==> config.mk <==
export PLATFORM = ihp-sg13g2
export DESIGN_NAME = fadd_share_arb
export DESIGN_NICKNAME = d
export VERILOG_FILES = /design/src/rtl/fadd_share_arb.sv
export SDC_FILE = /design/constraint.sdc
export NUM_CORES = 1
export LEC_CHECK = 0
export ABC_AREA = 1
export BUFFER_PORTS_ARGS = -buffer_cell sg13g2_buf_2
export CELL_PAD_IN_SITES_DETAIL_PLACEMENT = 1
export CELL_PAD_IN_SITES_GLOBAL_PLACEMENT = 1
export CORE_ASPECT_RATIO = 1.4
export CORE_MARGIN = 24
export CORE_UTILIZATION = 25
export CTS_BUF_LIST = sg13g2_buf_4
export DETAILED_ROUTE_END_ITERATION = 8
export GPL_TIMING_DRIVEN = 1
export PLACE_DENSITY_LB_ADDON = 0.1
export SETUP_SLACK_MARGIN = 0.2
export SLEW_MARGIN = 5
export SYNTH_ARGS = -nofsm -noshare
export SYNTH_HDL_FRONTEND = slang
export SYNTH_SLANG_ARGS = --single-unit
export TNS_END_PERCENT = 10
==> constraint.sdc <==
create_clock -name clk -period 5.7 [get_ports clk]
set_input_delay 0.855 -clock clk [delete_from_list [all_inputs] [get_ports clk]]
set_output_delay 0.855 -clock clk [all_outputs]
set_load 0.01 [all_outputs]
==> src/rtl/fadd_share_arb.sv <==
// fadd_share_arb: one combinational same-sign single-precision adder
// (sradd) time-shared by NREQ requesters. A round-robin arbiter feeds
// a two-stage pipeline that has backpressure. S1 holds the operands and
// S2 holds the sum. Each result leaves tagged with the id of the
// requester that issued it.
//
// Optional build macro: FADD_SHARE_STATS_EN. When it is defined,
// stat_ops counts output handshakes and saturates at 16'hFFFF. When it
// is not defined, stat_ops is tied to zero.
//
// Ports:
//   clk, rst_n   clock; asynchronous active-low reset
//   req_valid    per-requester operand valid
//   req_ready    per-requester accept (one-hot or zero)
//   req_a/req_b  operands; requester i owns bits [32i+31:32i]
//   res_valid    result valid (driven from S2)
//   res_ready    downstream accept
//   res_z        sum as an IEEE single-precision bit pattern
//   res_id       index of the requester that issued res_z
//   sign_err     sticky flag: an accepted pair had mismatched sign bits
//   stat_ops     completed-result counter (see macro above)
module fadd_share_arb #(
    parameter int NREQ = 4,
    parameter int IDW  = 2
) (
    input  logic               clk,
    input  logic               rst_n,
    input  logic [NREQ-1:0]    req_valid,
    output logic [NREQ-1:0]    req_ready,
    input  logic [NREQ*32-1:0] req_a,
    input  logic [NREQ*32-1:0] req_b,
    output logic               res_valid,
    input  logic               res_ready,
    output logic [31:0]        res_z,
    output logic [IDW-1:0]     res_id,
    output logic               sign_err,
    output logic [15:0]        stat_ops
);

    // The pipeline occupancy is the pair {s1_v, s2_v}.
    typedef enum logic [1:0] {
        EMPTY  = 2'b00,
        S2ONLY = 2'b01,
        S1ONLY = 2'b10,
        BOTH   = 2'b11
    } occ_t;

    occ_t            occ_q, occ_d;
    logic            s1_v, s2_v, adv1, adv2, fire;
    logic [IDW-1:0]  rr_ptr, gnt_id, s1_id, s2_id;
    logic [NREQ-1:0] hi_mask, cand, gnt_oh;
    logic [31:0]     sel_a, sel_b, s1_a, s1_b, s2_z, sum_z;

    // Adder for operands of the same sign. It uses round-to-nearest-even
    // and handles denormal inputs. Inf/NaN on the larger operand passes
    // through. Only the sign of the larger-magnitude operand is used, so a
    // pair with mismatched signs still produces a well-defined pattern.
    function automatic logic [31:0] sradd(input logic [31:0] x, input logic [31:0] y);
        logic [31:0] a, b;
        logic [7:0]  ea, eb_eff, d;
        logic [26:0] ma, mb, mb_sh, norm;
        logic [27:0] sum;
        logic [8:0]  e;
        logic [24:0] mant;
        logic        rnd;
        if (x[30:0] >= y[30:0]) begin a = x; b = y; end
        else                    begin a = y; b = x; end
        if (a[30:23] == 8'hFF) return a;
        // Two denormals: the fraction sum carries into the exponent field by itself.
        if (a[30:23] == 8'h00) return {a[31], a[30:0] + b[30:0]};
        ea     = a[30:23];
        eb_eff = (b[30:23] == 8'h00) ? 8'd1 : b[30:23];
        ma     = {1'b1, a[22:0], 3'b000};
        mb     = {(b[30:23] != 8'h00), b[22:0], 3'b000};
        d      = ea - eb_eff;
        // Bits shifted out are kept as a sticky bit in the LSB.
        if (d >= 8'd27) mb_sh = {26'b0, |mb};
        else            mb_sh = (mb >> d) | {26'b0, |(mb & ~(27'h7FF_FFFF << d))};
        sum = {1'b0, ma} + {1'b0, mb_sh};
        e   = {1'b0, ea};
        if (sum[27]) begin
            norm = {sum[27:2], sum[1] | sum[0]};
            e    = e + 9'd1;
        end else begin
            norm = sum[26:0];
        end
        rnd  = norm[2] & (norm[1] | norm[0] | norm[3]);
        mant = {1'b0, norm[26:3]} + {24'b0, rnd};
        if (mant[24]) begin
            mant = {1'b0, mant[24:1]};
            e    = e + 9'd1;
        end
        if (e >= 9'd255) return {a[31], 8'hFF, 23'b0};
        return {a[31], e[7:0], mant[22:0]};
    endfunction

    assign s1_v = occ_q[1];
    assign s2_v = occ_q[0];
    assign adv2 = ~s2_v | res_ready;
    assign adv1 = ~s1_v | adv2;

    // Round-robin: take the lowest valid index at or above rr_ptr. If there
    // is none, wrap around to the lowest valid index overall.
    always_comb begin
        // NOTE: every combinational output gets a default first, so no path leaves it unassigned and no latch is inferred.
        hi_mask = '0;
        gnt_oh  = '0;
        gnt_id  = '0;
        sel_a   = '0;
        sel_b   = '0;
        for (int i = 0; i < NREQ; i++) hi_mask[i] = (i >= int'(rr_ptr));
        cand = ((req_valid & hi_mask) != '0) ? (req_valid & hi_mask) : req_valid;
        for (int i = 0; i < NREQ; i++) begin
            if (gnt_oh == '0 && cand[i]) begin
                gnt_oh[i] = 1'b1;
                gnt_id    = IDW'(i);
            end
        end
        for (int i = 0; i < NREQ; i++) begin
            if (gnt_oh[i]) begin
                sel_a = req_a[32*i +: 32];
                sel_b = req_b[32*i +: 32];
            end
        end
    end

    // Grants are held off while reset is asserted, so req_ready reads zero then.
    assign req_ready = (adv1 && rst_n) ? gnt_oh : '0;
    assign fire      = |(req_valid & req_ready);

    always_comb begin
        occ_d = occ_q;
        unique case (occ_q)
            EMPTY:   occ_d = fire ? S1ONLY : EMPTY;
            S1ONLY:  occ_d = fire ? BOTH : S2ONLY;
            S2ONLY:  if (res_ready) occ_d = fire ? S1ONLY : EMPTY;
                     else           occ_d = fire ? BOTH : S2ONLY;
            BOTH:    if (res_ready) occ_d = fire ? BOTH : S2ONLY;
                     else           occ_d = BOTH;
            default: occ_d = EMPTY;
        endcase
    end

    assign sum_z = sradd(s1_a, s1_b);

    always_ff @(posedge clk or negedge rst_n) begin
        if (!rst_n) begin
            // NOTE: the datapath registers are reset as well, because res_z and res_id must read zero out of reset.
            occ_q    <= EMPTY;
            rr_ptr   <= '0;
            s1_a     <= '0;
            s1_b     <= '0;
            s1_id    <= '0;
            s2_z     <= '0;
            s2_id    <= '0;
            sign_err <= 1'b0;
        end else begin
            // NOTE: non-blocking updates let S2 capture the old S1 contents on the same edge that S1 reloads.
            occ_q <= occ_d;
            if (fire) begin
                s1_a   <= sel_a;
                s1_b   <= sel_b;
                s1_id  <= gnt_id;
                rr_ptr <= (gnt_id == IDW'(NREQ - 1)) ? '0 : gnt_id + 1'b1;
                if (sel_a[31] != sel_b[31]) sign_err <= 1'b1;
            end
            if (adv2 && s1_v) begin
                s2_z  <= sum_z;
                s2_id <= s1_id;
            end
        end
    end

    assign res_valid = s2_v;
    assign res_z     = s2_z;
    assign res_id    = s2_id;

`ifdef FADD_SHARE_STATS_EN
    logic [15:0] stat_q;
    always_ff @(posedge clk or negedge rst_n) begin
        if (!rst_n)                                           stat_q <= '0;
        else if (res_valid && res_ready && stat_q != 16'hFFFF) stat_q <= stat_q + 16'd1;
    end
    assign stat_ops = stat_q;
`else
    assign stat_ops = 16'h0000;
`endif

endmodule

# ---- Word-level counts from Yosys, hierarchy flattened
# Index checks and enable logic that the tools add are counted.
dict set report totals {
  regBits 105
  input_bits 263
  output_inout_bits 56
  word_cells 110
}
dict set report op_classes {
  addsub 7
  n_lt_le_gt_ge 6
  n_eq_ne 6
  shifts 2
  mux 51
  bitwise 14
  n_reduce_logical 16
}
# op n
set op_table {}
lappend op_table {{$mux 32} 15}
lappend op_table {{$mux 27} 6}
lappend op_table {{$mux 9} 6}
lappend op_table {{$add 31x31->31} 1}
lappend op_table {{$ge 31x31->1} 1}
lappend op_table {{$mux 31} 1}
lappend op_table {{$add 27x27->28} 1}
lappend op_table {{$and 27x27->27} 1}
lappend op_table {{$not 27->27} 1}
lappend op_table {{$or 27x1->27} 1}
lappend op_table {{$reduce_or 27->1} 1}
lappend op_table {{$shl 27x8->27 const A} 1}
lappend op_table {{$shr 27x8->27} 1}
lappend op_table {{$add 24x1->25} 1}
lappend op_table {{$reduce_or 24->1} 1}
lappend op_table {{$mux 23} 1}
lappend op_table {{$logic_not 8->1} 2}
lappend op_table {{$mux 2} 7}
lappend op_table {{$mux 1} 11}
lappend op_table {{$add 8x1->9 const B} 1}
lappend op_table {{$add 9x1->9 const B} 1}
lappend op_table {{$ge 9x8->1 const B} 1}
lappend op_table {{$and 4x4->4} 2}
lappend op_table {{$eq 8x8->1 const B} 1}
lappend op_table {{21 further kinds} 36}

# ---- Depth between registers and ports, before layout
# Gate-level depths: netlist of run 1.
dict set report logic_depth {
  word_depth 32
  depth_mapped 97
  ltp_nobuf 90
}

# ---- Worst setup path before layout of run 1
# No wires, ideal clock.
dict set report synth_path {
  kind {register to register}
  startpoint {register s1_b[1]}
  endpoint {register s2_z[12], in the netlist res_z[12]}
  setup_ns 0.125
  t_arrival_ns 6.087
  required_ns 5.575
  path_slack_ns -0.512
  stages_incl_launch_ff 92
  path_buffers 11
  synth_period_minus_slack_ns 6.212
  cell_sequence {dfrbpq_1 -> buf_8 -> xnor2_1 -> nand2_2 -> nand2_2 -> nand2_2 -> nand2_2 -> nand2_2 -> nand2_2 -> nand2_2 -> nand2_2 -> nand2_2 -> nand2_2 -> nand2_2 -> nand2_2 -> nand2_2 -> nand2_2 -> nand2_2 -> [... 56 more ...] -> nand2_2 -> nand3_1 -> nor3_2 -> nand4_1 -> nor3_2 -> nand4_1 -> nor3_2 -> nand4_1 -> buf_4 -> nor2_2 -> xor2_1 -> nand3_1 -> nand2_1 -> nand2_2 -> buf_8 -> buf_16 -> nand2_2 -> a21oi_2}
}
dict set report synth_between {
  elab_chain_cells 32
  word_cells_on_any_way 52
  classes_between {add/sub (6); order compare (3); eq/ne (1); shift (2); mux (28); bitwise (7); reduce/logical (5)}
}
# element line
set synth_lines {}
lappend synth_lines {{start: declaration} 52} ;# logic [31:0] sel_a, sel_b, s1_a, s1_b, s2_z, sum_z;
lappend synth_lines {{start signal: assignment} 162} ;# s1_b <= sel_b;
lappend synth_lines {{$ge 31x31->1} 66} ;# if (x[30:0] >= y[30:0]) begin a = x; b = y; end
lappend synth_lines {{$mux 31} 66}
lappend synth_lines {{$logic_not 8->1} 72} ;# eb_eff = (b[30:23] == 8'h00) ? 8'd1 : b[30:23];
lappend synth_lines {{$mux 8} 72}
lappend synth_lines {{$sub 8x8->8} 75} ;# d = ea - eb_eff;
lappend synth_lines {{$shl 27x8->27} 78} ;# else mb_sh = (mb >> d) | {26'b0, |(mb & ~(27'h7FF_FFFF << d))};
lappend synth_lines {{$not 27->27} 78}
lappend synth_lines {{$and 27x27->27} 78}
lappend synth_lines {{[... 16 more ...]} n/a}
lappend synth_lines {{$mux 9} 70} ;# if (a[30:23] == 8'h00) return {a[31], a[30:0] + b[30:0]};
lappend synth_lines {{$ge 9x8->1} 93} ;# if (e >= 9'd255) return {a[31], 8'hFF, 23'b0};
lappend synth_lines {{$mux 1} 93}
lappend synth_lines {{$mux 1} 71} ;# ea = a[30:23];
lappend synth_lines {{$mux 1} 70}
lappend synth_lines {{$mux 32} 94} ;# return {a[31], e[7:0], mant[22:0]};
lappend synth_lines {{$mux 32} 71}
lappend synth_lines {{$mux 32 *} 70}
lappend synth_lines {{end signal: assignment} 168} ;# s2_z <= sum_z;
lappend synth_lines {{end: declaration} 52}
# Mark *: on every way between the ends. The rest lies on a longest branch, timed or not. The select of a mux whose other input is x is not followed.
# A chain may end at the register's enable or synchronous reset.

# ---- Worst setup path in the final report of run 1
dict set report layout_path {
  startpoint {register s1_a[1]}
  endpoint {register s2_z[22], in the netlist res_z[22]}
}
dict set report layout_between {
  elab_chain_cells 32
  word_cells_on_any_way 52
  classes_between {add/sub (6); order compare (3); eq/ne (1); shift (2); mux (28); bitwise (7); reduce/logical (5)}
}
# element line
set layout_lines {}
lappend layout_lines {{start: declaration} 52}
lappend layout_lines {{start signal: assignment} 161} ;# s1_a <= sel_a;
lappend layout_lines {{$ge 31x31->1} 66}
lappend layout_lines {{$mux 31} 66}
lappend layout_lines {{$logic_not 8->1} 72}
lappend layout_lines {{$mux 8} 72}
lappend layout_lines {{$sub 8x8->8} 75}
lappend layout_lines {{$shl 27x8->27} 78}
lappend layout_lines {{$not 27->27} 78}
lappend layout_lines {{$and 27x27->27} 78}
lappend layout_lines {{[... 16 more ...]} n/a}
lappend layout_lines {{$mux 9} 70}
lappend layout_lines {{$ge 9x8->1} 93}
lappend layout_lines {{$mux 1} 93}
lappend layout_lines {{$mux 1} 71}
lappend layout_lines {{$mux 1} 70}
lappend layout_lines {{$mux 32} 94}
lappend layout_lines {{$mux 32} 71}
lappend layout_lines {{$mux 32 *} 70}
# Marked as above.

==> impl_results.md, run 1 <==
* Status: finished with violations
* Failing checks: max-fanout violations, negative setup slack
* WL final at ~90 mm
* First-pass GRT wire length at 129 mm
* Final Worst Setup Slack at -2.04 ns
* Ranking of synthesized cells by area: dfrbpq_1 24%, nand2_1 10%, a22oi_1 7.0%
* Metal2 Wirelength at 45.0 mm
* Seq/Total Area, Yosys at 23.9%
* Synth Instances at 1,917
* Number of vias per cell at 5.61
* Post-synthesis compound-gate area fraction at around a quarter
* Worst r2r path cells at 103
* Clk pin slew, worst setup/hold paths at 0.06 ns
* Metal3 routed WL at roughly 40 mm
* DP Worst Slack at -1.34 ns
* Share of cells above drive strength 1 at 19.5%
* GR Overflow Total at 0
* Filler cells at 6,951
* Critical Path Sink Type: flop
* Syn Area/Cell at 11.2 sq um
* Post-synthesis simple-gate area fraction at 35.3%
* Final Cycle Share at 136%
* Largest family of logic cells by synthesized area: simple AND/OR/NAND/NOR gates
* Synth warn at 1
* Cell Area, Synth at between 0.02 and 0.025 sq mm
* WP data arrival at about 8.0 ns
* R2R Setup Slk at -2.04 ns
* 1st-iter DRT viols at 923
* Total number of vias at 17,100
* 1st-pass router iterations at 5
* Remaining DRCs at 0
* Num CTS Buffers at 17
* Final Net Count at 3,302
* Routed wl Metal4 at 3.45 mm
* ANT nets after route at 0
* Slew margin rel. at 76.1%
* #FFs+latches synth at 105
* Width of the die at just under 300 microns
* Synth cell types at 35
* Layout overhead on the synthesized area at 42.9%
* CTS root buffer: buf_4
* RSZ-0062 raised after global routing: yes
* Crit-path max FO at 8
* Clock Latency Late Sink at 0.35 ns
* Yosys top cell area share at 23.9%
* Initial core utilization at 25.2%
* Hold-fix buffers at CTS at 0
* Max incr delay on CP at around 0.22 ns
* Clock Skew at between 0.015 and 0.02 ns
* Commonest cells in the synthesized netlist: 303 x nand2_1, 210 x inv_1, 184 x nor2_1
* ANT cells at 0
* Core Rows at 91
* Register area at slightly above 0.005 sq mm
* Setup violations, final at 31
* Gpl congestion at between 0.6 and 0.7
* H-tree levels at 4
* Fin. max-slew vios at 0
* Initial antenna violation count at 1
* Final period demand of the worst path at 7.74 ns
* CTS tree: built
* Height of the die at 395 microns
* Tap cell count at 0
* Max Clk Rate at approximately 130 MHz
* Max-Cap Viols at 0
* IO Port Bufs at 302
* Post-synthesis mux area share at 0.0844%
* Critical path type: flop to flop
* CP dominant cell by count: nand2_2
* I/O pin total at 319
* Worst hold stages at 2
* GR Util All Layers at 9.80%
* Synth Flop Type: dfrbpq_1
* Cell with the most instances after synthesis: nand2_1
* Worst EP required at 5.93 ns
* Worst hold-check path type: flop to flop
* WL per Instance at 29.2 microns
* Slowest stage cell, crit path: nand3_1
* Max-fanout violation count at 1
* Number of global-route vias before repair at approximately 18,000
* Worst Setup Start Kind: flop
* Post-synthesis xor/xnor area fraction at under 10%
* DP HPWL at ~75 mm
* Slew @ Worst Pin at 0.600 ns
* Largest net degree at the start of global routing at 17
* Hold Vio Cnt, Final at 0
* Clk buf depth at 2
* Synth area leader: dfrbpq_1
* Multi-input gate area at around 0.014 sq mm
* Clock tree sinks at 105
* Die ar. at 0.117 sq mm
* Core Footprint at 0.0852 sq mm
==> timing repair <==
item / in CTS / in global routing
resized for setup: 18 / 59
setup buffers: 174 / 37
endpoints found under the setup margin: 31 / 31
hold endpoints to repair: 0 / 0
pin swaps: 9 / 39
==> cells in the final DEF, fill, tap and decap left out, drive strengths merged <==
cell type  count
a21o          12
a21oi        106
a221oi        75
a22oi        138
and2          17
and4           1
buf         1273
dfrbpq       105
inv          226
mux2           1
nand2        400
nand2b        43
nand3        140
nand3b         4
nand4         12
nor2         192
nor2b         29
nor3          57
nor4           5
o21ai        140
or2            1
tielo         16
xnor2         27
xor2          24
==> cell type report <==
cell class	count	area share (%)
multi-input combinational	1424	44.2
sequential	105	16.8
timing repair buffer	1256	33.7
clock buffer	17	0.803
clock inverter	7	0.124
inverter	219	3.99
tie	16	0.378
==> routing by layer <==
layer | part of all wire (%) | track usage (%) | up-vias
Metal1 | - | - | 8757
Metal4 | 3.9 | 0.158 | 5
Metal2 | 51 | 23.8 | 7872
Metal3 | 45 | 16.0 | 430
Metal5 | 0.042 | 0 | -
==> state kept, by name, indices dropped and copies added, names as in the netlist <==
| name | flops |
|---|---|
| sign_err | 1 |
| s1_id | 2 |
| s1_a | 32 |
| rr_ptr | 2 |
| s1_b | 32 |
| occ_q | 2 |
| res_id | 2 |
| res_z | 32 |
==> worst paths after layout <==
| check | from | endpoint |
|---|---|---|
| setup / recovery | s1_a[1]$_DFFE_PN0P_ | res_z[22]$_DFFE_PN0P_ |
| setup reg to reg | s1_a[1]$_DFFE_PN0P_ | res_z[22]$_DFFE_PN0P_ |
| hold reg to reg | res_z[26]$_DFFE_PN0P_ | res_z[26]$_DFFE_PN0P_ |
| min in group asynchronous | rst_n | s1_b[25]$_DFFE_PN0P_ |
| max in group asynchronous | rst_n | s1_a[4]$_DFFE_PN0P_ |
| hold / removal | res_z[26]$_DFFE_PN0P_ | res_z[26]$_DFFE_PN0P_ |
==> critical path: cells and delay by family (launching register included) <==
kind | cells | cell delay (ns)
AND/OR/NAND/NOR | 58 | 3.86
AO/OA/AOI/OAI | 1 | 0.06
XOR/XNOR | 3 | 0.34
buffers and inverters | 41 | 3.14
flip-flops | 1 | 0.20
==> stage by stage <==
stage          std cells  hold WS, ns  TNS, ns  utilization (%)  instance area (sq um)
2_1_floorplan       1932        0.269   -13.79                -                  21600
3_3_place_gp        2809        0.285   -33.32             33.5                  28500
3_5_place_dp        2809        0.292   -39.31             33.5                  28500
4_1_cts             3007        0.312   -35.62             35.4                  30200
5_1_grt             3044        0.323   -81.85             36.1                  30700
6_report            3044        0.305   -61.78             36.1                  30700
==> logic make-up after synthesis <==
family / count (synthesis)
simple gates: 901
compound gates: 471
buf+inv: 387
flops: 105
xor+xnor: 51
mux: 1
other cells: 1
Power of run 1 is left out: the tool's default activity adds up to more than one toggle a clock period on the data nets, which glitch-free logic cannot reach.
==> inputs of run 2 (changes only) <==
--- a/config.mk
+++ b/config.mk
@@ -15,7 +15,7 @@
 export CTS_BUF_LIST = sg13g2_buf_4
 export DETAILED_ROUTE_END_ITERATION = 8
 export GPL_TIMING_DRIVEN = 1
-export PLACE_DENSITY_LB_ADDON = 0.1
+export PLACE_DENSITY = 0.56
 export SETUP_SLACK_MARGIN = 0.2
 export SLEW_MARGIN = 5
 export SYNTH_ARGS = -nofsm -noshare
==> constraint.sdc (replaced) <==
create_clock -name clk -period 8.5 [get_ports clk]
set_input_delay 1.275 -clock clk [delete_from_list [all_inputs] [get_ports clk]]
set_output_delay 1.275 -clock clk [all_outputs]
set_load 0.01 [all_outputs]
==> run 2 against run 1 <==
Against the previous run: the run ends with max-fanout violations unresolved; critical path depth fell by 11; worst setup slack improved by 2.9 ns; highest routed layer unchanged; via count fell by 18%; final cell count fell by 25%; cell area fell by 20%; critical path type unchanged; die area did not move; wire length fell by 14%; critical endpoint is now res_z[20]$_DFFE_PN0P_; utilization fell by 7.4 points.
==> impl_results.md, run 2 (synthesis gave the netlist of run 1 again) <==
* Reg-to-Reg End: res_z[20]$_DFFE_PN0P_ (was res_z[22]$_DFFE_PN0P_)
* Final setup TNS at 0 ns (was -61.78 ns)
* Routed wl Metal4 at 2.18 mm (was 3.45 mm)
* Final Net Count at 2,544 (was 3,302)
* Status: finished with violations (unchanged)
* Max Clk Rate at 131 MHz (was 129 MHz)
* WL final at 76.8 mm (was 88.8 mm)
* Core Footprint at 0.0852 sq mm (unchanged)
* Gr busiest metal: Metal2 (unchanged)
* Min-delay src: res_z[27]$_DFFE_PN0P_ (was res_z[26]$_DFFE_PN0P_)
* Remaining DRCs at 0 (unchanged)
* Max incr delay on CP at 0.25 ns (was 0.22 ns)
* Clk pin slew, worst setup/hold paths at 0.06 ns (about the same)
* 1st-pass router iterations at 5 (unchanged)
* Hold Vio Cnt, Final at 0 (unchanged)
* Clk buf depth at 2 (unchanged)
* Metal2 GRT Util at 20.0% (was 23.8%)
* Critical Path Sink Type: flop (unchanged)
* Worst EP required at 8.72 ns (was 5.93 ns)
* Max-Cap Viols at 0 (unchanged)
* Clock Latency Late Sink at 0.35 ns (about the same)
* FF-to-FF Start: s1_a[1]$_DFFE_PN0P_ (unchanged)
* Final Cycle Share at 89.6% (was 136%)
* Failing checks: max-fanout violations (was max-fanout violations, negative setup slack)
* CP dominant cell by count: nand2_2 (unchanged)
* Number of global-route vias before repair at 14,900 (was 17,700)
* Dpl cell area at 0.0238 sq mm (was 0.0285 sq mm)
* Clock tree sinks at 105 (unchanged)
* RSZ-0062 raised after global routing: no (was yes)
* Crit-path max FO at 8 (unchanged)
* IO Port Bufs at 302 (unchanged)
* Metal2 Wirelength at 38.3 mm (was 45.0 mm)
* Metal3 routed WL at 36.3 mm (was 40.3 mm)
* Final instance area at 0.0244 sq mm (was 0.0307 sq mm)
* Worst Setup Start Kind: flop (unchanged)
* First-pass GRT wire length at 111 mm (was 129 mm)
* GR Overflow Total at 0 (unchanged)
* Max-fanout violation count at 1 (unchanged)
* Worst hold-check path type: flop to flop (unchanged)
* Register area at 0.00515 sq mm (about the same)
* Layout overhead on the synthesized area at 13.6% (was 42.9%)
* Initial core utilization at 25.2% (unchanged)
* 1st-iter DRT viols at 705 (was 923)
* Tap cell count at 0 (unchanged)
* Clock Skew at 0.0255 ns (was 0.0179 ns)
* GR Util All Layers at 8.43% (was 9.80%)
* Worst r2r path cells at 92 (was 103)
* CTS tree: built (unchanged)
* Hold-fix buffers at CTS at 0 (unchanged)
* Initial antenna violation count at 0 (was 1)
* Width of the die at 296 microns (unchanged)
* Multi-input gate area at 0.0134 sq mm (was 0.0136 sq mm)
* WL per Instance at 33.6 microns (was 29.2 microns)
* DP HPWL at 68.2 mm (was 75.5 mm)
* Gpl congestion at 0.639 (was 0.626)
* H-tree levels at 4 (unchanged)
* Most frequent cells in the layout: 315 x buf_2, 302 x nand2_1, 217 x inv_1 (was 863 x buf_1, 354 x buf_2, 285 x nand2_1)
* Critical path type: flop to flop (unchanged)
* Num CTS Buffers at 17 (unchanged)
* Worst setup path endpoint: res_z[20]$_DFFE_PN0P_ (was res_z[22]$_DFFE_PN0P_)
* Final period demand of the worst path at 7.62 ns (was 7.74 ns)
* Die ar. at 0.117 sq mm (unchanged)
* Slew @ Worst Pin at 0.552 ns (was 0.600 ns)
* Slew margin rel. at 78.0% (was 76.1%)
* Util after Layout at 28.7% (was 36.1%)
* Height of the die at 395 microns (unchanged)
* ANT nets after route at 0 (unchanged)
* WP data arrival at 7.84 ns (was 7.97 ns)
* Commonest non-fill, non-tap cell in the layout: buf_2 (was buf_1)
* Total number of vias at 14,000 (was 17,100)
* Share of cells above drive strength 1 at 21.3% (was 19.5%)
* Global Route Metal3 Usage at 14.2% (was 16.0%)
* Core Rows at 91 (unchanged)
* Largest net degree at the start of global routing at 17 (unchanged)
* Worst Setup SP: s1_a[1]$_DFFE_PN0P_ (unchanged)
* Number of vias per cell at 6.15 (was 5.61)
* CTS root buffer: buf_4 (unchanged)
* Setup violations, final at 0 (was 31)
* ANT cells at 0 (unchanged)
* Slowest stage cell, crit path: dfrbpq_1 (was nand3_1)
* Fin. max-slew vios at 0 (unchanged)
* R2R Setup Slk at 0.88 ns (was -2.04 ns)
* Filler cells at 6,755 (was 6,951)
* Grt Metal4 use at 0.147% (was 0.158%)
* I/O pin total at 319 (unchanged)
run 2: cell count changes in the layout (fill, tap and decap cells not counted), moves of 2 or more:
cell | before | now
inv_1 | 214 | 217
dfrbpq_1 | 101 | 104
nand2_1 | 285 | 302
buf_16 | 3 | 0
a21oi_2 | 30 | 18
buf_4 | 28 | 24
buf_8 | 25 | 0
buf_2 | 354 | 315
nand2_2 | 115 | 98
inv_2 | 11 | 9
dfrbpq_2 | 4 | 1
buf_1 | 863 | 176
a21oi_1 | 76 | 88
run 2: final cells by class:
type                       count  share of cell area, %
multi-input combinational   1424                   55.0
sequential                   105                   21.1
timing repair buffer         498                   17.3
inverter                     219                   4.95
clock buffer                  17                   1.01
tie                           16                  0.475
clock inverter                 7                  0.156
run 2: routing by layer:
| metal | vias to the layer above | share of wire (%) |
|---|---|---|
| Metal5 | - | 0.023 |
| Metal4 | 2 | 2.8 |
| Metal3 | 251 | 47 |
| Metal2 | 6568 | 50 |
| Metal1 | 7227 | - |
run 2: worst max-delay path: cells and delay by family (launching register included):
| family | cells | cell delay (ns) |
|---|---|---|
| buffers and inverters | 9 | 1.15 |
| DFF | 1 | 0.25 |
| xor gates and xnor gates | 3 | 0.44 |
| AOI/OAI and AO/OA | 3 | 0.20 |
| and+or+nand+nor | 77 | 5.45 |
run 2: stage by stage:
stage | hold slack (ns) | setup WS, ns | std cells
after floorplan | 0.269 | 2.29 | 1932
after global placement | 0.291 | 0.435 | 2228
after detailed placement | 0.293 | 0.238 | 2228
after CTS | 0.309 | 0.214 | 2252
after global routing | 0.320 | 0.117 | 2286
final | 0.304 | 0.880 | 2286
run 2: how the worst min path moves through the flow:
stage / end / slack [ns] / cells after the start
4_1_cts: res_z[27]$_DFFE_PN0P_ / 0.31 / 2
3_3_place_gp: res_id[0]$_DFFE_PN0P_ / 0.29 / 2
3_5_place_dp: res_z[27]$_DFFE_PN0P_ / 0.29 / 2
2_1_floorplan: s1_b[31]$_DFFE_PN0P_ / 0.27 / 2
6_report: res_z[27]$_DFFE_PN0P_ / 0.30 / 2
5_1_grt: res_z[27]$_DFFE_PN0P_ / 0.32 / 2
run 2: repair_timing:
action | CTS | global route
setup endpoints to repair | 0 | 31
setup buffers | 0 | 34
resized for setup | 0 | 23
Power of run 2 is left out for the same reason.
